This run uses the IHP SG13G2 PDK with a modified .lib file. The gates' delay, capacitance and power values were changed, so the results differ from those of the original IHP SG13G2. The other PDK files (.lef, .gds, wire RC) are unchanged.

--- src/rtl/game_flow_controller_pkg.sv ---
// Shared definitions for the round sequencer and the downstream score renderer.
// Holds the state encoding and the BCD score geometry.
package game_flow_controller_pkg;

  localparam int DIGIT_W    = 4;
  localparam int SCORE_W    = 16;
  localparam int NUM_DIGITS = SCORE_W / DIGIT_W;

  typedef enum logic [1:0] {
    IDLE      = 2'd0,
    COUNTDOWN = 2'd1,
    PLAYING   = 2'd2,
    GAME_OVER = 2'd3
  } state_e;

endpackage

--- src/rtl/game_flow_controller_if.sv ---
// Signal bundle between the game datapath (master side) and the round sequencer (slave side).
// The master drives ticks, keys and detector results; the slave returns round status.
interface game_flow_controller_if;
  import game_flow_controller_pkg::*;

  logic               game_en;
  logic               start_n;
  logic               collision;
  logic               obstacle_missed;
  logic [9:0]         player_height;
  logic               play_en;
  state_e             state;
  logic [3:0]         countdown;
  logic [SCORE_W-1:0] score_bcd;
  logic [1:0]         lives;
  logic               win;

  modport master (
    output game_en, start_n, collision, obstacle_missed, player_height,
    input  play_en, state, countdown, score_bcd, lives, win
  );

  modport slave (
    input  game_en, start_n, collision, obstacle_missed, player_height,
    output play_en, state, countdown, score_bcd, lives, win
  );

endinterface

--- src/rtl/game_flow_controller_bcd_score_counter.sv ---
// Four-digit BCD up-counter with synchronous clear, saturating at 9999.
// Each digit wraps 9->0 and passes a carry to the next more significant digit.
module bcd_score_counter
  import game_flow_controller_pkg::*;
(
  input  logic               clk,
  input  logic               rst,
  input  logic               i_clear,
  input  logic               i_inc,
  output logic [SCORE_W-1:0] o_value
);

  logic [SCORE_W-1:0] r_value;
  logic [SCORE_W-1:0] w_value_next;
  logic               w_carry;
  logic               w_saturated;

  assign w_saturated = (r_value == 16'h9999);

  // NOTE: always_comb gives every output a default before any branch, so no path
  // leaves a signal unassigned and no latch is inferred.
  always_comb begin
    w_value_next = r_value;
    w_carry      = i_inc && !w_saturated;
    for (int d = 0; d < NUM_DIGITS; d++) begin
      if (w_carry) begin
        if (r_value[d*DIGIT_W +: DIGIT_W] == 4'd9) begin
          w_value_next[d*DIGIT_W +: DIGIT_W] = 4'd0;
        end else begin
          w_value_next[d*DIGIT_W +: DIGIT_W] = r_value[d*DIGIT_W +: DIGIT_W] + 4'd1;
          w_carry = 1'b0;
        end
      end
    end
    if (i_clear) w_value_next = '0;
  end

  // NOTE: sequential state uses non-blocking assignments so every flop samples
  // pre-edge values regardless of block ordering.
  always_ff @(posedge clk or posedge rst) begin
    if (rst) r_value <= '0;
    else     r_value <= w_value_next;
  end

  assign o_value = r_value;

endmodule

--- src/rtl/game_flow_controller.sv ---
// Round sequencer: IDLE -> COUNTDOWN -> PLAYING -> GAME_OVER, with BCD scoring,
// lives tracking and a game tick gated to live play.
module game_flow_controller
  import game_flow_controller_pkg::*;
#(
  parameter logic [9:0] WIN_HEIGHT    = 10'd300,
  parameter logic [1:0] START_LIVES   = 2'd3,
  parameter logic [3:0] COUNT_SECONDS = 4'd3,
  parameter logic [7:0] TICKS_PER_SEC = 8'd60
) (
  input  logic                  clk,
  input  logic                  rst,
  game_flow_controller_if.slave bus
);

  logic   r_start_meta, r_start_sync, r_start_prev;
  logic   r_collision_q;
  state_e r_state, w_state_next;
  logic [3:0] r_countdown, w_countdown_next;
  logic [7:0] r_tick_cnt,  w_tick_next;
  logic [1:0] r_lives,     w_lives_next;
  logic   r_win, w_win_next;
  logic   w_press, w_col_edge, w_score_clear, w_score_inc;

  // start_n is asynchronous; two flops for metastability, a third for edge detect.
  always_ff @(posedge clk or posedge rst) begin
    if (rst) begin
      r_start_meta  <= 1'b1;
      r_start_sync  <= 1'b1;
      r_start_prev  <= 1'b1;
      r_collision_q <= 1'b0;
    end else begin
      r_start_meta  <= bus.start_n;
      r_start_sync  <= r_start_meta;
      r_start_prev  <= r_start_sync;
      r_collision_q <= bus.collision;
    end
  end

  assign w_press    = r_start_prev & ~r_start_sync;
  assign w_col_edge = bus.collision & ~r_collision_q;

  always_ff @(posedge clk or posedge rst) begin
    if (rst) begin
      r_state     <= IDLE;
      r_countdown <= 4'd0;
      r_tick_cnt  <= 8'd0;
      r_lives     <= 2'd0;
      r_win       <= 1'b0;
    end else begin
      r_state     <= w_state_next;
      r_countdown <= w_countdown_next;
      r_tick_cnt  <= w_tick_next;
      r_lives     <= w_lives_next;
      r_win       <= w_win_next;
    end
  end

  always_comb begin
    w_state_next     = r_state;
    w_countdown_next = r_countdown;
    w_tick_next      = r_tick_cnt;
    w_lives_next     = r_lives;
    w_win_next       = r_win;
    w_score_clear    = 1'b0;
    w_score_inc      = 1'b0;
    unique case (r_state)
      IDLE, GAME_OVER: begin
        if (w_press) begin
          w_state_next     = COUNTDOWN;
          w_countdown_next = COUNT_SECONDS;
          w_tick_next      = 8'd0;
          w_lives_next     = START_LIVES;
          w_win_next       = 1'b0;
          w_score_clear    = 1'b1;
        end
      end
      COUNTDOWN: begin
        if (bus.game_en) begin
          if (r_tick_cnt == TICKS_PER_SEC - 8'd1) begin
            w_tick_next = 8'd0;
            if (r_countdown == 4'd1) begin
              w_state_next     = PLAYING;
              w_countdown_next = 4'd0;
            end else begin
              w_countdown_next = r_countdown - 4'd1;
            end
          end else begin
            w_tick_next = r_tick_cnt + 8'd1;
          end
        end
      end
      PLAYING: begin
        w_score_inc = w_col_edge;
        if (bus.obstacle_missed && r_lives != 2'd0) w_lives_next = r_lives - 2'd1;
        // A height win outranks running out of lives in the same cycle.
        if (bus.player_height >= WIN_HEIGHT) begin
          w_state_next = GAME_OVER;
          w_win_next   = 1'b1;
        end else if (bus.obstacle_missed && r_lives == 2'd1) begin
          w_state_next = GAME_OVER;
          w_win_next   = 1'b0;
        end
      end
      default: ;
    endcase
  end

  bcd_score_counter u_score (
    .clk     (clk),
    .rst     (rst),
    .i_clear (w_score_clear),
    .i_inc   (w_score_inc),
    .o_value (bus.score_bcd)
  );

  assign bus.play_en   = bus.game_en & (r_state == PLAYING);
  assign bus.state     = r_state;
  assign bus.countdown = r_countdown;
  assign bus.lives     = r_lives;
  assign bus.win       = r_win;

endmodule

--- src/flat_wrapper.sv ---
// flat-port wrapper written by rule: the top's interface ports become plain ports
module game_flow_controller_flat import game_flow_controller_pkg::*;
#(
  parameter logic [9:0] WIN_HEIGHT    = 10'd300,
  parameter logic [1:0] START_LIVES   = 2'd3,
  parameter logic [3:0] COUNT_SECONDS = 4'd3,
  parameter logic [7:0] TICKS_PER_SEC = 8'd60
)
  (clk, rst, bus_game_en, bus_start_n, bus_collision, bus_obstacle_missed, bus_player_height, bus_play_en, bus_state, bus_countdown, bus_score_bcd, bus_lives, bus_win);
  game_flow_controller_if bus_i ();
  input  logic clk;
  input  logic rst;
  input wire logic [$bits(bus_i.game_en)-1:0] bus_game_en;
  input wire logic [$bits(bus_i.start_n)-1:0] bus_start_n;
  input wire logic [$bits(bus_i.collision)-1:0] bus_collision;
  input wire logic [$bits(bus_i.obstacle_missed)-1:0] bus_obstacle_missed;
  input wire logic [$bits(bus_i.player_height)-1:0] bus_player_height;
  output wire logic [$bits(bus_i.play_en)-1:0] bus_play_en;
  output wire logic [$bits(bus_i.state)-1:0] bus_state;
  output wire logic [$bits(bus_i.countdown)-1:0] bus_countdown;
  output wire logic [$bits(bus_i.score_bcd)-1:0] bus_score_bcd;
  output wire logic [$bits(bus_i.lives)-1:0] bus_lives;
  output wire logic [$bits(bus_i.win)-1:0] bus_win;
  assign bus_i.game_en = bus_game_en;
  assign bus_i.start_n = bus_start_n;
  assign bus_i.collision = bus_collision;
  assign bus_i.obstacle_missed = bus_obstacle_missed;
  assign bus_i.player_height = bus_player_height;
  assign bus_play_en = bus_i.play_en;
  assign bus_state = bus_i.state;
  assign bus_countdown = bus_i.countdown;
  assign bus_score_bcd = bus_i.score_bcd;
  assign bus_lives = bus_i.lives;
  assign bus_win = bus_i.win;
  game_flow_controller #(.WIN_HEIGHT(WIN_HEIGHT), .START_LIVES(START_LIVES), .COUNT_SECONDS(COUNT_SECONDS), .TICKS_PER_SEC(TICKS_PER_SEC)) u_core (.clk(clk), .rst(rst), .bus(bus_i));
endmodule
--- config.mk ---
export PLATFORM = ihp-sg13g2
export DESIGN_NAME = game_flow_controller_flat
export DESIGN_NICKNAME = d
export VERILOG_FILES = /design/src/rtl/game_flow_controller_pkg.sv /design/src/rtl/game_flow_controller_if.sv /design/src/rtl/game_flow_controller_bcd_score_counter.sv /design/src/rtl/game_flow_controller.sv /design/src/flat_wrapper.sv
export SDC_FILE = /design/constraint.sdc
export NUM_CORES = 1
export LEC_CHECK = 0
export BUFFER_PORTS_ARGS = -buffer_cell sg13g2_buf_2
export CAP_MARGIN = 10
export CORE_AREA = 18 18 104 107
export CTS_CLUSTER_DIAMETER = 80
export DETAILED_ROUTE_END_ITERATION = 7
export DIE_AREA = 0 0 122 125
export LIB_FILES = /design/modified/sg13g2_stdcell_typ_1p20V_25C.lib
export PLACE_DENSITY = 0.8
export SLEW_MARGIN = 5
export SYNTH_ARGS = -nofsm -noshare
export SYNTH_HDL_FRONTEND = slang
export SYNTH_SLANG_ARGS = --single-unit
--- constraint.sdc ---
create_clock -name clk -period 1.4 [get_ports clk]
set_input_delay 0.14 -clock clk [delete_from_list [all_inputs] [get_ports clk]]
set_output_delay 0.14 -clock clk [all_outputs]
set_load 0.02 [all_outputs]
--- ihp-sg13g2_excerpts/config.mk ---
# Some lines of ihp-sg13g2/config.mk
# The design's config.mk overrides what is set with ?=.
export DONT_USE_CELLS += \
sg13g2_lgcp_1 \
sg13g2_sighold \
sg13g2_slgcp_1 \
sg13g2_dfrbp_2
export IO_PLACER_V ?= Metal2
export IO_PLACER_H ?= Metal3
export CORE_MARGIN ?= 17.5
export PLACE_DENSITY ?= 0.65
export MIN_ROUTING_LAYER    ?= Metal2
export MAX_ROUTING_LAYER    ?= Metal5
--- ihp-sg13g2_excerpts/tech.lef ---
# Some lines of ihp-sg13g2/lef/sg13g2_tech.lef
LAYER Metal2
  TYPE ROUTING ;
  DIRECTION VERTICAL ;
  PITCH 0.48 ;
  WIDTH 0.20 ;
END Metal2
LAYER Metal3
  TYPE ROUTING ;
  DIRECTION HORIZONTAL ;
  PITCH 0.42 ;
  WIDTH 0.20 ;
END Metal3
LAYER Metal4
  TYPE ROUTING ;
  DIRECTION VERTICAL ;
  PITCH 0.48 ;
  WIDTH 0.20 ;
END Metal4
LAYER Metal5
  TYPE ROUTING ;
  DIRECTION HORIZONTAL ;
  PITCH 0.42 ;
  WIDTH 0.20 ;
END Metal5
# Some lines of ihp-sg13g2/lef/sg13g2_stdcell.lef
SITE CoreSite
  CLASS CORE ;
  SIZE 0.48 BY 3.78 ;
END CoreSite
--- ihp-sg13g2_excerpts/setRC.tcl ---
# Some lines of ihp-sg13g2/setRC.tcl
# kohm/um and pF/um, for estimates until the routed wires are extracted.
set_layer_rc -layer Metal2 -resistance 2.53519E-03 -capacitance 1.69121E-04
set_layer_rc -layer Metal3 -resistance 1.54329E-03 -capacitance 1.82832E-04
set_layer_rc -layer Metal4 -resistance 6.31424E-04 -capacitance 1.66454E-04
set_layer_rc -layer Metal5 -resistance 6.84051E-04 -capacitance 8.57431E-05
set_wire_rc -signal -resistance 2.07259E-03 -capacitance 1.73072E-04
set_wire_rc -clock -resistance 2.48603E-03 -capacitance 1.44812E-04
--- ihp-sg13g2_excerpts/modified/cells.lib ---
/* modified .lib (not the original values) */
/* Excerpt of the modified library that the flow read. Cells: for some kinds of gate, the type with
   the most total area after synthesis of run 1. Some cells of the worst setup path after layout of
   run 1 are included. Some of that path's arcs have their delay table, with only the index points
   near the path's slews and loads. Where several tables fit an arc's edges, the slowest sets its
   delay; tables that set no delay on this path are left out. Further tables are examples, with
   their first few index points only. Other cells, attributes and tables are omitted. */
/* /design/modified/sg13g2_stdcell_typ_1p20V_25C.lib (modified) */
library (sg13g2_stdcell_typ_1p20V_25C) {
  delay_model : table_lookup;
  capacitive_load_unit (1,pf);
  leakage_power_unit : "1pW";
  time_unit : "1ns";
  voltage_unit : "1V";
  input_threshold_pct_fall : 50;
  input_threshold_pct_rise : 50;
  nom_voltage : 1.2;
  output_threshold_pct_fall : 50;
  output_threshold_pct_rise : 50;
  slew_lower_threshold_pct_fall : 20;
  slew_lower_threshold_pct_rise : 20;
  slew_upper_threshold_pct_fall : 80;
  slew_upper_threshold_pct_rise : 80;
  power_lut_template (POWER_7x7ds1) {
    variable_1 : input_transition_time;
    variable_2 : total_output_net_capacitance;
  }
  lu_table_template (TIMING_DELAY_7x7ds1) {
    variable_1 : input_net_transition;
    variable_2 : total_output_net_capacitance;
  }
  power_lut_template (passive_POWER_7x1ds1) {
    variable_1 : input_transition_time;
  }
  cell (sg13g2_a21oi_1) {
    area : 9.072;
    cell_leakage_power : 192.321;
    pin (Y) {
      direction : "output";
      function : "!((A1*A2)+B1)";
      max_capacitance : 0.3;
      timing () {
        related_pin : "A1";
        timing_sense : negative_unate;
        timing_type : combinational;
        cell_rise (TIMING_DELAY_7x7ds1) {
          index_1 ("0.0186, 0.0966");
          index_2 ("0.001, 0.0234, 0.039");
          values ( \
            "0.0600451, 0.22874, 0.343982", \
            "0.0929892, 0.270287, 0.386072" \
          );
        }
      }
    }
    pin (A1) {
      direction : "input";
      capacitance : 0.00370712;
    }
    pin (A2) {
      direction : "input";
      capacitance : 0.00375087;
    }
    pin (B1) {
      direction : "input";
      capacitance : 0.0035403;
    }
  }
  cell (sg13g2_and2_1) {
    area : 9.072;
    cell_leakage_power : 218.8;
    pin (X) {
      direction : "output";
      function : "(A*B)";
      max_capacitance : 0.3;
      timing () {
        related_pin : "A";
        timing_sense : positive_unate;
        timing_type : combinational;
        cell_rise (TIMING_DELAY_7x7ds1) {
          index_1 ("0.0186, 0.0966, 0.174");
          index_2 ("0.001, 0.0234, 0.039");
          values ( \
            "0.0563529, 0.11482, 0.151967", \
            "0.0837141, 0.143008, 0.180091", \
            "0.101669, 0.161666, 0.198941" \
          );
        }
      }
    }
    pin (A) {
      direction : "input";
      capacitance : 0.00264426;
    }
    pin (B) {
      direction : "input";
      capacitance : 0.00263756;
    }
  }
  cell (sg13g2_buf_4) {
    area : 14.5152;
    cell_leakage_power : 411.572;
    pin (X) {
      direction : "output";
      function : "A";
      max_capacitance : 1.2;
      timing () {
        related_pin : "A";
        timing_sense : positive_unate;
        timing_type : combinational;
        cell_rise (TIMING_DELAY_7x7ds1) {
          index_1 ("0.0186, 0.0966, 0.174");
          index_2 ("0.001, 0.0936, 0.156");
          values ( \
            "0.0552729, 0.114248, 0.148585", \
            "0.0877984, 0.147696, 0.181855", \
            "0.110814, 0.172641, 0.206667" \
          );
        }
      }
    }
    pin (A) {
      direction : "input";
      capacitance : 0.00518301;
    }
  }
  cell (sg13g2_dfrbpq_1) {
    area : 48.9888;
    cell_leakage_power : 1061.87;
    pin (Q) {
      direction : "output";
      function : "IQ";
      max_capacitance : 0.3;
      timing () {
        related_pin : "CLK";
        timing_sense : non_unate;
        timing_type : rising_edge;
        cell_rise (TIMING_DELAY_7x7ds1) {
          index_1 ("0.0186, 0.0966");
          index_2 ("0.0234, 0.039, 0.0648");
          values ( \
            "0.206047, 0.246331, 0.31317", \
            "0.241523, 0.281915, 0.348421" \
          );
        }
      }
    }
    pin (CLK) {
      direction : "input";
      capacitance : 0.00362828;
      internal_power () {
        rise_power (passive_POWER_7x1ds1) {
          index_1 ("0.0186, 0.0966, 0.174");
          values ( \
            "0.010384, 0.0100209, 0.0100457" \
          );
        }
      }
    }
    pin (D) {
      direction : "input";
      capacitance : 0.0018597;
    }
    pin (RESET_B) {
      direction : "input";
      capacitance : 0.00666352;
    }
    ff (IQ,IQN) {
      clear : "RESET_B'";
      clocked_on : "CLK";
      next_state : "D";
    }
  }
  cell (sg13g2_inv_1) {
    area : 5.4432;
    cell_leakage_power : 130.417;
    pin (Y) {
      direction : "output";
      function : "!(A)";
      max_capacitance : 0.3;
      timing () {
        related_pin : "A";
        timing_sense : negative_unate;
        timing_type : combinational;
        cell_rise (TIMING_DELAY_7x7ds1) {
          index_1 ("0.0186, 0.0966, 0.174");
          index_2 ("0.001, 0.0234, 0.039");
          values ( \
            "0.0267341, 0.110366, 0.166578", \
            "0.0517834, 0.165593, 0.224045", \
            "0.0642971, 0.209339, 0.274608" \
          );
        }
      }
    }
    pin (A) {
      direction : "input";
      capacitance : 0.00266673;
    }
  }
  cell (sg13g2_mux2_1) {
    area : 18.144;
    cell_leakage_power : 337.484;
    pin (X) {
      direction : "output";
      function : "(!S*A0)+(S*A1)";
      max_capacitance : 0.3;
      timing () {
        related_pin : "A0";
        timing_sense : positive_unate;
        timing_type : combinational;
        cell_rise (TIMING_DELAY_7x7ds1) {
          index_1 ("0.0186, 0.0966");
          index_2 ("0.001, 0.0234");
          values ( \
            "0.0855388, 0.162", \
            "0.12399, 0.200812" \
          );
        }
      }
    }
    pin (A0) {
      direction : "input";
      capacitance : 0.00275274;
    }
    pin (A1) {
      direction : "input";
      capacitance : 0.00285576;
    }
    pin (S) {
      direction : "input";
      capacitance : 0.00499981;
    }
  }
  cell (sg13g2_nand3_1) {
    area : 9.072;
    cell_leakage_power : 155.189;
    pin (Y) {
      direction : "output";
      function : "!(A*B*C)";
      max_capacitance : 0.3;
      internal_power () {
        related_pin : "C";
        rise_power (POWER_7x7ds1) {
          index_1 ("0.0186, 0.0966");
          index_2 ("0.001, 0.0234");
          values ( \
            "0.0030036, 0.00301882", \
            "0.00273245, 0.00288256" \
          );
        }
      }
    }
    pin (A) {
      direction : "input";
      capacitance : 0.00276458;
    }
    pin (B) {
      direction : "input";
      capacitance : 0.00288911;
    }
    pin (C) {
      direction : "input";
      capacitance : 0.00286;
    }
  }
  cell (sg13g2_nand3b_1) {
    area : 12.7008;
    pin (Y) {
      direction : "output";
      function : "!(!A_N*B*C)";
      max_capacitance : 0.3;
      timing () {
        related_pin : "C";
        timing_sense : negative_unate;
        timing_type : combinational;
        cell_fall (TIMING_DELAY_7x7ds1) {
          index_1 ("0.0186, 0.0966, 0.174");
          index_2 ("0.001, 0.0234");
          values ( \
            "0.0656558, 0.213979", \
            "0.0928917, 0.247377", \
            "0.111104, 0.275801" \
          );
        }
      }
    }
    pin (A_N) {
      direction : "input";
      capacitance : 0.00213366;
    }
    pin (B) {
      direction : "input";
      capacitance : 0.00285417;
    }
    pin (C) {
      direction : "input";
      capacitance : 0.00287025;
    }
  }
  cell (sg13g2_nor2_1) {
    area : 7.2576;
    cell_leakage_power : 173.31;
    pin (Y) {
      direction : "output";
      function : "!(A+B)";
      max_capacitance : 0.3;
      timing () {
        related_pin : "A";
        timing_sense : negative_unate;
        timing_type : combinational;
        cell_rise (TIMING_DELAY_7x7ds1) {
          index_1 ("0.0186, 0.0966, 0.174");
          index_2 ("0.001, 0.0234");
          values ( \
            "0.0532738, 0.219605", \
            "0.0833255, 0.259131", \
            "0.0996544, 0.293619" \
          );
        }
      }
    }
    pin (A) {
      direction : "input";
      capacitance : 0.00367922;
    }
    pin (B) {
      direction : "input";
      capacitance : 0.00353206;
    }
  }
  cell (sg13g2_o21ai_1) {
    area : 9.072;
    cell_leakage_power : 154.501;
    pin (Y) {
      direction : "output";
      function : "!((A1+A2)*B1)";
      max_capacitance : 0.3;
      timing () {
        related_pin : "B1";
        timing_sense : negative_unate;
        timing_type : combinational;
        when : "(!A1 * A2)";
        cell_rise (TIMING_DELAY_7x7ds1) {
          index_1 ("0.0186, 0.0966, 0.174");
          index_2 ("0.001, 0.0234");
          values ( \
            "0.0256871, 0.101786", \
            "0.0489922, 0.144311", \
            "0.0612621, 0.179781" \
          );
        }
      }
      internal_power () {
        related_pin : "B1";
        rise_power (POWER_7x7ds1) {
          index_1 ("0.0186, 0.0966");
          index_2 ("0.001, 0.0234");
          values ( \
            "0.00201958, 0.00263202", \
            "0.00183669, 0.00235055" \
          );
        }
      }
    }
    pin (A1) {
      direction : "input";
      capacitance : 0.00360756;
    }
    pin (A2) {
      direction : "input";
      capacitance : 0.00357444;
    }
    pin (B1) {
      direction : "input";
      capacitance : 0.0034343;
    }
  }
  cell (sg13g2_or3_1) {
    area : 12.7008;
    cell_leakage_power : 199.954;
    pin (X) {
      direction : "output";
      function : "(A+B+C)";
      max_capacitance : 0.3;
      timing () {
        related_pin : "C";
        timing_sense : positive_unate;
        timing_type : combinational;
        cell_fall (TIMING_DELAY_7x7ds1) {
          index_1 ("0.0186, 0.0966");
          index_2 ("0.001, 0.0234");
          values ( \
            "0.165581, 0.275419", \
            "0.207718, 0.318514" \
          );
        }
      }
    }
    pin (A) {
      direction : "input";
      capacitance : 0.00238669;
    }
    pin (B) {
      direction : "input";
      capacitance : 0.00232542;
    }
    pin (C) {
      direction : "input";
      capacitance : 0.00221083;
    }
  }
  cell (sg13g2_xor2_1) {
    area : 14.5152;
    cell_leakage_power : 242.11;
    pin (X) {
      direction : "output";
      function : "(A^B)";
      max_capacitance : 0.3;
      timing () {
        related_pin : "A";
        timing_sense : non_unate;
        timing_type : combinational;
        cell_rise (TIMING_DELAY_7x7ds1) {
          index_1 ("0.0186, 0.0966");
          index_2 ("0.001, 0.0234");
          values ( \
            "0.04933, 0.16016", \
            "0.0733653, 0.187964" \
          );
        }
      }
    }
    pin (A) {
      direction : "input";
      capacitance : 0.00769866;
    }
    pin (B) {
      direction : "input";
      capacitance : 0.00688172;
    }
  }
}
The following results are with the modified .lib, not the original.
After elaboration in Yosys (flattened, before gate mapping)
Index checks and enable logic that the tools add are counted.

Logic and storage cells: 102. Register bits: 37. Input bits: 16.

Add/sub/neg operators: 7. Reductions and logical operators: 18. Eq/ne operators: 17. Magnitude comparators: 1. Multiplexer cells: 41. Bitwise operators: 5.

Operators by type and width (number): 2-to-1 mux 4 bit (12); 2-to-1 mux 8 bit (3); adder 4 x 1 -> 4 bit, second input constant (4); equality test 16 bit, second input constant (1); equality test 4 bit, second input constant (4); 2-to-1 mux 16 bit (1); 2-to-1 mux 2 bit (8); one-hot mux 8 bit (2 select lines) (1); nonzero test 2 bit (7); 2-to-1 mux 1 bit (12); greater-or-equal comparator 10 x 9 -> 1 bit, second input constant (1); AND reduction 3 bit (3); adder 8 x 1 -> 8 bit, second input constant (1); equality test 8 x 6 -> 1 bit, second input constant (1); != test 2 x 1 -> 1 bit, second input constant (4); one-hot mux 4 bit (2 select lines) (1); one-hot mux 2 bit (3 select lines) (1); AND reduction 5 bit (1); equality test 2 x 1 -> 1 bit, second input constant (2); equality test 2 bit, second input constant (2); equality test 4 x 1 -> 1 bit, second input constant (1); one-hot mux 2 bit (2 select lines) (1); AND reduction 4 bit (1); subtractor 4 x 1 -> 4 bit, second input constant (1); other kinds (10) (15).

Longest topological paths before layout
Gate-level depths: netlist of run 1.

Word-level depth: 9. Gate-level depth with buffers: 7. Mapped depth without buffers: 5.

Cells and area by module
Synthesis of run 1 repeated with hierarchy kept, for this count alone.

Cells, all modules: 228. Area, all modules: 3735.8 um2.

Modules (own cells, without submodules): game_flow_controller (seq. area each 1028.8 um2, area each 2023.0 um2, cells each 119, instances 1); bcd_score_counter (seq. area each 783.8 um2, area each 1712.8 um2, cells each 109, instances 1).

Least setup slack after synthesis of run 1
Ideal clock, no wire load.

Path type: flip-flop to flip-flop. Start: register u_core.r_state[1] (netlist: u_core.bus.state[1]). End: register u_core.u_score.r_value[13] (netlist: u_core.u_score.o_value[13]). Setup slack: 0.031 ns. Cell stages (with the launch flop): 8. Path buffers: 2. Data required time: 1.276 ns. Arrival time: 1.245 ns. Clock period less this slack: 1.369 ns. Library setup time: 0.124 ns. Cell sequence: dfrbpq_1 > nor2b_2 > and4_1 > buf_4 > nand4_1 > buf_4 > or4_1 > a21oi_1.

Cells in the longest elaborated chain, start to end: 7. Elaborated cells on any way between the ends: 12. Those cells by class: eq/ne: 2; mux: 6; reduce/logical: 4.

Ends and longest elaborated chain: start: declaration (RTL line game_flow_controller.sv:18) `state_e r_state, w_state_next;`; start signal: assignment (RTL line game_flow_controller.sv:51) `r_state <= w_state_next;`; equality test 2 bit (RTL line game_flow_controller.sv:67) `unique case (r_state)`; 2-to-1 mux 1 bit (RTL line game_flow_controller.sv:67); logical AND 1 bit (RTL line game_flow_controller_bcd_score_counter.sv:24) `w_carry = i_inc && !w_saturated;`; 2-to-1 mux 1 bit (3 in series) (RTL line game_flow_controller_bcd_score_counter.sv:26) `if (w_carry) begin`; nonzero test 2 bit (no source line); end signal: assignment (RTL line game_flow_controller_bcd_score_counter.sv:42) `else r_value <= w_value_next;`; end: declaration (RTL line game_flow_controller_bcd_score_counter.sv:13) `logic [SCORE_W-1:0] r_value;`.

Parallel ways exist; a longest one is shown, timed or not. A chain may end at the register's enable or synchronous reset.

Final worst setup path of run 1
Start: register u_core.r_state[0] (netlist: u_core.bus.state[0]). End: register u_core.r_countdown[2] (netlist: u_core.bus.countdown[2]).

Cells in the longest elaborated chain, start to end: 4. Elaborated cells on any way between the ends: 10. Those cells by class: eq/ne: 5; mux: 1; reduce/logical: 4.

Ends and longest elaborated chain: equality test 2 bit or logical NOT 2 bit (tied branches) (RTL line game_flow_controller.sv:67); OR reduction 2 bit (RTL line game_flow_controller.sv:67); != test 2 x 1 -> 1 bit (no source line) or nonzero test 2 bit (tied branches); AND reduction 4 bit (no source line); end signal: assignment (RTL line game_flow_controller.sv:52) `r_countdown <= w_countdown_next;`; end: declaration (RTL line game_flow_controller.sv:19) `logic [3:0] r_countdown, w_countdown_next;`.

Parallel ways exist; a longest one is shown, timed or not.

Cells and area after synthesis of run 1, for the excerpt's cell types
Cells by type: dfrbpq_1 (number 37, area of all instances 1812.6 um2); o21ai_1 (number 26, area of all instances 235.9 um2); nand3_1 (number 16, area of all instances 145.2 um2); a21oi_1 (number 14, area of all instances 127.0 um2); nor2_1 (number 17, area of all instances 123.4 um2); xor2_1 (number 6, area of all instances 87.1 um2); and2_1 (number 8, area of all instances 72.6 um2); inv_1 (number 13, area of all instances 70.8 um2); buf_4 (number 4, area of all instances 58.1 um2); or3_1 (number 4, area of all instances 50.8 um2); mux2_1 (number 1, area of all instances 18.1 um2); nand3b_1 (number 1, area of all instances 12.7 um2); other types (17) (number 73, area of all instances 738.4 um2); total (number 220, area of all instances 3552.6 um2).

Cell delays on the worst setup path of the routed design of run 1
With extracted wires. A load is pins plus wire; the timer also models wire resistance, so a delay can differ from the table's value at that load.

Path type: flip-flop to flip-flop. Clock arrival at the launching flip-flop: 0.1849 ns.

Arcs: dfrbpq_1 (pins CLK->Q, transitions rise->rise, input wire delay 0.0000 ns, input transition 0.0355 ns, load 0.0250 pF, arc delay 0.2177 ns, arrival at the output 0.4025 ns); nand3b_1 (pins C->Y, transitions rise->fall, input wire delay 0.0002 ns, input transition 0.0997 ns, load 0.0094 pF, arc delay 0.1515 ns, arrival at the output 0.5542 ns); or2_1 (pins A->X, transitions fall->fall, input wire delay 0.0001 ns, input transition 0.1128 ns, load 0.0152 pF, arc delay 0.2470 ns, arrival at the output 0.8014 ns); or3_1 (pins C->X, transitions fall->fall, input wire delay 0.0001 ns, input transition 0.0937 ns, load 0.0124 pF, arc delay 0.2625 ns, arrival at the output 1.0640 ns); or4_1 (pins D->X, transitions fall->fall, input wire delay 0.0001 ns, input transition 0.0930 ns, load 0.0051 pF, arc delay 0.2664 ns, arrival at the output 1.3304 ns); o21ai_1 (pins B1->Y, transitions fall->rise, input wire delay 0.0001 ns, input transition 0.0698 ns, load 0.0025 pF, arc delay 0.0470 ns, arrival at the output 1.3775 ns).

Arrival time: 1.3775 ns. Data required time: 1.4651 ns. Setup slack: 0.0876 ns.

The following results are with the modified .lib, not the original.
==> summary.txt, run 1 <==
Logic synthesis
  • Combinational family with the most area after synthesis: simple AND/OR/NAND/NOR gates
  • Post-synthesis area per instance: about 16 um^2
  • Yosys top cell area share: 0.510
  • Multiplexer fraction of the synthesized cell area: 0.00511
  • Compound-cell area share of the yosys netlist: 0.116
  • Yosys Warn Count: 1
  • Seq/Total Area, Yosys: 0.510
  • Most common flop cell mapped by yosys: dfrbpq_1
  • Biggest area contributors in the synthesized netlist: dfrbpq_1 51%, o21ai_1 6.6%, nand3_1 4.1%
  • Share of synthesized cell area in and, or, nand and nor gates: 0.283
  • Distinct cells, synth: 29
  • Number of nets in the synthesized netlist: 236
  • Flip-flop and latch count after synthesis: 37
  • Cell type with the largest total area after synthesis: dfrbpq_1
  • Post-synth top cells: 37 x dfrbpq_1, 26 x o21ai_1, 17 x nand2_1, 17 x nor2_1, 16 x nand3_1
  • Dominant cell by count in the synthesized netlist: dfrbpq_1
  • Synth Instances: 220
  • Xor/xnor share of the synthesized area: 0.0449
  • Post-Synthesis Cell Area: 3550 um^2

Floorplanning
  • Die area: 15,300 um^2
  • Row count: 23
  • Die Y-Extent: 125 um
  • Floorplan core area: between 7000 and 8000 um^2
  • DIE WIDTH: 122 um
  • I/O pin count: 42
  • Initial Utilization: 0.478
  • Inserted tap cell count: 0

Timing
  • Pins over their fanout limit: 0
  • Count of pins over their slew limit: 0
  • Max_slew headroom: 0.910
  • Transition time of the tightest slew-check pin: 225 ps
  • Final hold vios: 0
  • Final critical-path required period: 1310 ps
  • Skew final: ~4.3 ps
  • Total negative slack: 0 ps
  • Final setup fails: 0
  • Max frequency: between 0.7 and 0.8 GHz
  • Post-route clock period utilization: 0.937

Power and ir drop
  • Total power consumption of the routed design: 2.36 mW
  • Power share of the sequential group: 0.647
  • Net Sw Power: 0.489 mW
  • Relative contribution of the clock network to total power: 0.247
  • Peak supply drop: 0.00537 V
  • Combinational fraction of design power: 0.106
  • PwrDens: 556 nW/um^2
  • Proportion of total power due to net switching: 0.207
  • Total internal power: 1.87 mW
  • Standby leakage power: ~340 nW

Placement
  • RePlAce Congestion: roughly 0.47
  • Inst Count DP: around 280
  • Port Buffer Count: 39
  • Detail Placement HPWL: 5150 um

Drt
  • Metal4 Routed Length: 250 um
  • Routed vias: 1,787
  • First-iteration detailed-routing DRC count: roughly 110
  • TritonRoute pass-1 iters: 4
  • ANT nets after route: 0
  • DRC violations left: 0
  • Wirelength, routed: 6590 um
  • Vias per cell: 6.04
  • Metal2 Wirelength: 3650 um
  • Metal3 wire length: between 2000 and 3000 um
  • Drt wl/cell: 22.3 um

Cells and area
  • Fill cells: between 400 and 500
  • Synthesis-to-layout area growth: 19.5%
  • Fraction of final layout cells sized beyond drive strength 1: 0.213
  • Final layout net count: 311
  • Diodes inserted: 0
  • Count of placed standard cells in the final layout, fillers left out: 296

GRT
  • Wire length of the first global-routing pass: 10,700 um
  • Maximum number of pins on one net before global-route repair: 9
  • Number of global-route vias before repair: 1,746
  • Global routing usage summed across all routing layers: 0.0628
  • Total global routing overflow: 0
  • Antenna violations before repair: 0

Clocking
  • Hold-fix buffer count after cts: 0
  • Root buf cell: buf_4
  • TritonCTS clock tree: done
  • Total number of H-tree levels: 3
  • Maximum number of buffers from clock root to sink: 2
  • Latest clock arrival within the worst-skew pair: 190 ps
  • Clock slew at the register clock pins of the worst setup and hold paths: 40 ps
  • Clock Sink Count: 37
  • Inserted Clock Buffers: 9

Run status
  • Result of the run: finished clean

Critical path
  • Critical path type: flop to flop
  • Critical Path Sink Type: flop
  • Series of cell instances along the critical path: nand3b_1 > or2_1 > or3_1 > or4_1 > o21ai_1
  • Worst path bufs/invs: 0
  • CP Data Arrival Time: 1380 ps
  • Crit path max fanout: 5
  • Kind of launch point of the worst setup path: flop
  • Cell with the largest stage delay on the worst path: or4_1
  • Top Family by Delay on Critical Path: simple AND/OR/NAND/NOR gates
  • Worst endpoint required time: 1470 ps
  • Largest incremental delay on the critical path: 270 ps

Run
  • Max-cap violation count: 0

Hold path
  • Hold Path Class: input pin to flop
-- worst register-to-register path, stage by stage, from the launching register on --
cell	delay, ps
dfrbpq_1	220
nand3b_1	150
or2_1	250
or3_1	260
or4_1	270
o21ai_1	50
-- cell usage in the layout (no fill, tap or decap), drive strengths merged --
cell type	n
buf	82
dfrbpq	37
o21ai	26
nor2	17
nand2	17
nand3	16
a21oi	14
nor2b	14
inv	13
nand4	11
and2	8
nor3	7
nand2b	6
xor2	6
xnor2	5
or3	4
a21o	2
or4	2
and4	2
nand3b	1
or2	1
nor4	1
a221oi	1
and3	1
a22oi	1
mux2	1
-- state kept, by name, summed over array words and instances, names as in the netlist --
register                cells
u_core.r_start_prev         1
u_core.bus.lives            2
u_core.bus.state            2
u_core.r_tick_cnt           8
u_core.r_collision_q        1
u_core.bus.countdown        4
u_core.u_score.o_value     16
u_core.r_start_meta         1
u_core.bus.win              1
u_core.r_start_sync         1
-- worst paths after layout --
path | slack [ps] | cells past startpoint | endpoint | startpoint
setup reg to reg | 90 | 5 | u_core.bus.countdown[2] | u_core.bus.state[0]
max in group asynchronous | 820 | 4 | u_core.bus.countdown[0] | rst
hold reg to reg | 180 | 0 | u_core.r_start_sync | u_core.r_start_meta
setup / recovery | 90 | 5 | u_core.bus.countdown[2] | u_core.bus.state[0]
min in group asynchronous | 240 | 2 | u_core.r_tick_cnt[5] | rst
hold / removal | 30 | 1 | u_core.r_collision_q | bus_collision
-- per-layer routing --
metal | up-vias | track usage | part of all wire
Metal1 | 945 | - | -
Metal2 | 788 | 0.160 | 0.55
Metal3 | 54 | 0.0969 | 0.41
Metal4 | 0 | 0.000600 | 0.038
Metal5 | - | 0 | 0
-- cell families (layout without fill, tap and decap cells) --
kind of cell	after synthesis	in the layout
AOI/OAI and AO/OA	44	44
xor gates and xnor gates	11	11
buffers and inverters	19	95
DFF	37	37
muxes	1	1
and+or+nand+nor	108	108
-- power by group through the flow --
| stage | clock (mW) | combinational (mW) | sequential (mW) |
|---|---|---|---|
| finish | 0.584 | 0.250 | 1.53 |
| CTS | 0.605 | 0.250 | 1.53 |
| global route | 0.652 | 0.280 | 1.54 |
| global placement | 0 | 0.243 | 1.53 |
| detailed placement | 0 | 0.247 | 1.54 |
| floorplan | 0 | 0.169 | 1.54 |
-- cell type report --
type	count	area, um^2	area share
Timing Repair Buffer	70	582	0.137
Sequential cell	37	1810	0.428
Clock buffer	12	158	0.0372
Inverter	13	72.6	0.0171
Multi-Input combinational cell	164	1620	0.381
-- metrics by stage --
stage	hold slack [ps]	setup WS [ps]	util	instance area, um^2
floorplan	170	30.7	-	3550
global placement	173	62.8	0.542	4030
detailed placement	178	26.4	0.542	4030
CTS	18.8	44.4	0.563	4180
global route	6.74	-10.9	0.571	4240
finish	30.7	87.6	0.571	4240
-- what timing repair did --
item / in CTS / in global routing
resized for setup: 0 / 7
endpoints found under the setup margin: 0 / 11
setup buffers: 0 / 5
(Power assumes the default switching activity.)
==> run 2: changes to the inputs <==
--- a/config.mk
+++ b/config.mk
@@ -7,10 +7,10 @@
 export LEC_CHECK = 0
 export BUFFER_PORTS_ARGS = -buffer_cell sg13g2_buf_2
 export CAP_MARGIN = 10
-export CORE_AREA = 18 18 104 107
+export CORE_AREA = 35 35 121 124
 export CTS_CLUSTER_DIAMETER = 80
 export DETAILED_ROUTE_END_ITERATION = 7
-export DIE_AREA = 0 0 122 125
+export DIE_AREA = 0 0 156 159
 export LIB_FILES = /design/modified/sg13g2_stdcell_typ_1p20V_25C.lib
 export PLACE_DENSITY = 0.8
 export SLEW_MARGIN = 5
The following results are with the modified .lib, not the original.
==> summary.txt, run 2 (synthesis results as in run 1) <==
Floorplanning
  • Inserted tap cell count: 0 (unchanged)
  • Floorplan core area: 7150 um^2 (-3.8%)
  • DIE WIDTH: 156 um (+28%)
  • I/O pin count: 42 (unchanged)
  • Die Y-Extent: 159 um (+27%)
  • Row count: 22 (-4.3%)
  • Initial Utilization: 0.497 (+0.0189)
  • Die area: 24,800 um^2 (+63%)

Timing
  • Count of pins over their slew limit: 0 (unchanged)
  • Total negative slack: 0 ps (unchanged)
  • Final setup fails: 0 (unchanged)
  • Final critical-path required period: 1320 ps (+11.5 ps)
  • Post-route clock period utilization: 0.946 (+0.00818)
  • Max_slew headroom: 0.878 (-0.0327)
  • Pins over their fanout limit: 0 (unchanged)
  • Max frequency: 0.755 GHz (-0.87%)
  • Skew final: 3.20 ps (-1.11 ps)
  • Final hold vios: 0 (unchanged)
  • Transition time of the tightest slew-check pin: 306 ps (+81.9 ps)

Cells and area
  • Most frequent standard cell in the layout excluding fill and tap cells: buf_2
  • Final core utilization: 0.587 (+0.0158)
  • Footprint of the multi-input gates: 1610 um^2 (-0.56%)
  • Leading cell types in the layout, fill and taps excluded: 43 x buf_2, 37 x dfrbpq_1, 26 x o21ai_1
  • Final layout net count: 306 (-1.6%)
  • Synthesis-to-layout area growth: 18.1%
  • Fraction of final layout cells sized beyond drive strength 1: 0.199 (-0.0135)
  • Register cell area after layout: 1810 um^2 (about the same)
  • Diodes inserted: 0 (unchanged)
  • Count of placed standard cells in the final layout, fillers left out: 291 (-1.7%)
  • Fill cells: 392 (-5.8%)
  • Flip-flop count of the largest register, all copies and words added: 16 (unchanged)

Run
  • Max-cap violation count: 0 (unchanged)

Drt
  • Metal4 Routed Length: 183 um (-27%)
  • Metal2 Wirelength: 4040 um (+11%)
  • Uppermost routed layer: Metal5
  • TritonRoute pass-1 iters: 4 (unchanged)
  • Routed vias: 1,781 (-0.34%)
  • Drt wl/cell: 24.6 um (+10%)
  • Vias per cell: 6.12 (+1.4%)
  • Wirelength, routed: 7150 um (+8.5%)
  • First-iteration detailed-routing DRC count: 108 (-4.4%)
  • DRC violations left: 0 (unchanged)
  • ANT nets after route: 0 (unchanged)
  • Metal3 wire length: 2900 um (+8.0%)

Power and ir drop
  • PwrDens: 564 nW/um^2 (+1.4%)
  • Standby leakage power: 318 nW (-6.7%)
  • Peak supply drop: 0.00402 V (-25%)

GRT
  • Total global routing overflow: 0 (unchanged)
  • Number of global-route vias before repair: 1,698 (-2.7%)
  • Wire length of the first global-routing pass: 10,800 um (+1.6%)
  • Antenna violations before repair: 0 (unchanged)
  • Maximum number of pins on one net before global-route repair: 9 (unchanged)
  • Global routing usage summed across all routing layers: 0.0393 (-0.0235)

Critical path
  • Cell with the largest stage delay on the worst path: or3_1
  • Series of cell instances along the critical path: nand3b_1 > or2_1 > or3_1 > buf_1 > nor3_1 > o21ai_1
  • Worst endpoint required time: 1470 ps (about the same)
  • Critical Path Sink Type: flop
  • CP Data Arrival Time: 1390 ps (about the same)
  • Crit path max fanout: 6 (+1)
  • Largest incremental delay on the critical path: 270 ps (about the same)
  • Kind of launch point of the worst setup path: flop
  • Critical path type: flop to flop

Placement
  • Port Buffer Count: 39 (unchanged)
  • RePlAce Congestion: 0.489 (+2.9%)
  • Detail Placement HPWL: 5640 um (+9.5%)
  • Inst Count DP: 278 (-0.36%)

Run status
  • Result of the run: finished clean

Clocking
  • Latest clock arrival within the worst-skew pair: 180 ps (about the same)
  • Total number of H-tree levels: 3 (unchanged)
  • Root buf cell: buf_4
  • Clock slew at the register clock pins of the worst setup and hold paths: 40 ps (about the same)
  • TritonCTS clock tree: done
  • Inserted Clock Buffers: 9 (unchanged)
  • Maximum number of buffers from clock root to sink: 2 (unchanged)
  • Clock Sink Count: 37 (unchanged)

Hold path
  • Hold Path Class: input pin to flop
run 2: cell count changes in the layout (fill, tap and decap cells not counted), sizes merged:
| cell | change |
|---|---|
| buf | -5 |
run 2: per-stage QoR:
step                setup WS, ps  total power [mW]  hold slack (ps)  area [um^2]
floorplan                   30.7              1.70              170         3550
global placement             106              1.78              173         4020
detailed placement          54.2              1.79              176         4020
CTS                         40.0              2.38             25.0         4180
global route              -0.552              2.45             13.9         4190
finish                      76.2              2.37             36.1         4190
run 2: worst paths after layout:
check	cells after the start	endpoint	slack [ps]	startpoint
min in group asynchronous	2	u_core.r_start_meta	180	rst
worst min register to register	0	u_core.r_start_sync	180	u_core.r_start_meta
max in group asynchronous	4	u_core.u_score.o_value[0]	840	rst
worst max register to register	6	u_core.bus.countdown[2]	80	u_core.bus.state[0]
worst max-delay path	6	u_core.bus.countdown[2]	80	u_core.bus.state[0]
worst min-delay path	1	u_core.r_collision_q	40	bus_collision
run 2: critical path: cells and delay by family, from the launching register on:
kind / cells / cell delay, ps
DFF: 1 / 230
AOI/OAI and AO/OA: 1 / 90
buffers and inverters: 1 / 110
and+or+nand+nor: 4 / 790
run 2: what timing repair did:
item                                    in CTS  in global routing
hold buffers                                 0                  0
setup buffers                                0                  1
endpoints found under the setup margin       0                 10
gates resized for setup                      0                  2
run 2: layout make-up:
| class | instances | share of cell area |
|---|---|---|
| Sequential cell | 37 | 0.432 |
| Multi-Input combinational cell | 164 | 0.383 |
| Timing Repair Buffer | 65 | 0.130 |
| Clock buffer | 12 | 0.0376 |
| Inverter | 13 | 0.0173 |
run 2: metal layers:
metal | track usage | vias to the layer above
Metal5 | 0 | -
Metal4 | 0 | 3
Metal3 | 0.0608 | 39
Metal2 | 0.0998 | 807
Metal1 | - | 932
run 2: power breakdown:
group | switching (mW) | internal [mW]
clock | 0.291 | 0.292
sequential | 0.0702 | 1.46
combinational | 0.133 | 0.120
total | 0.494 | 1.87
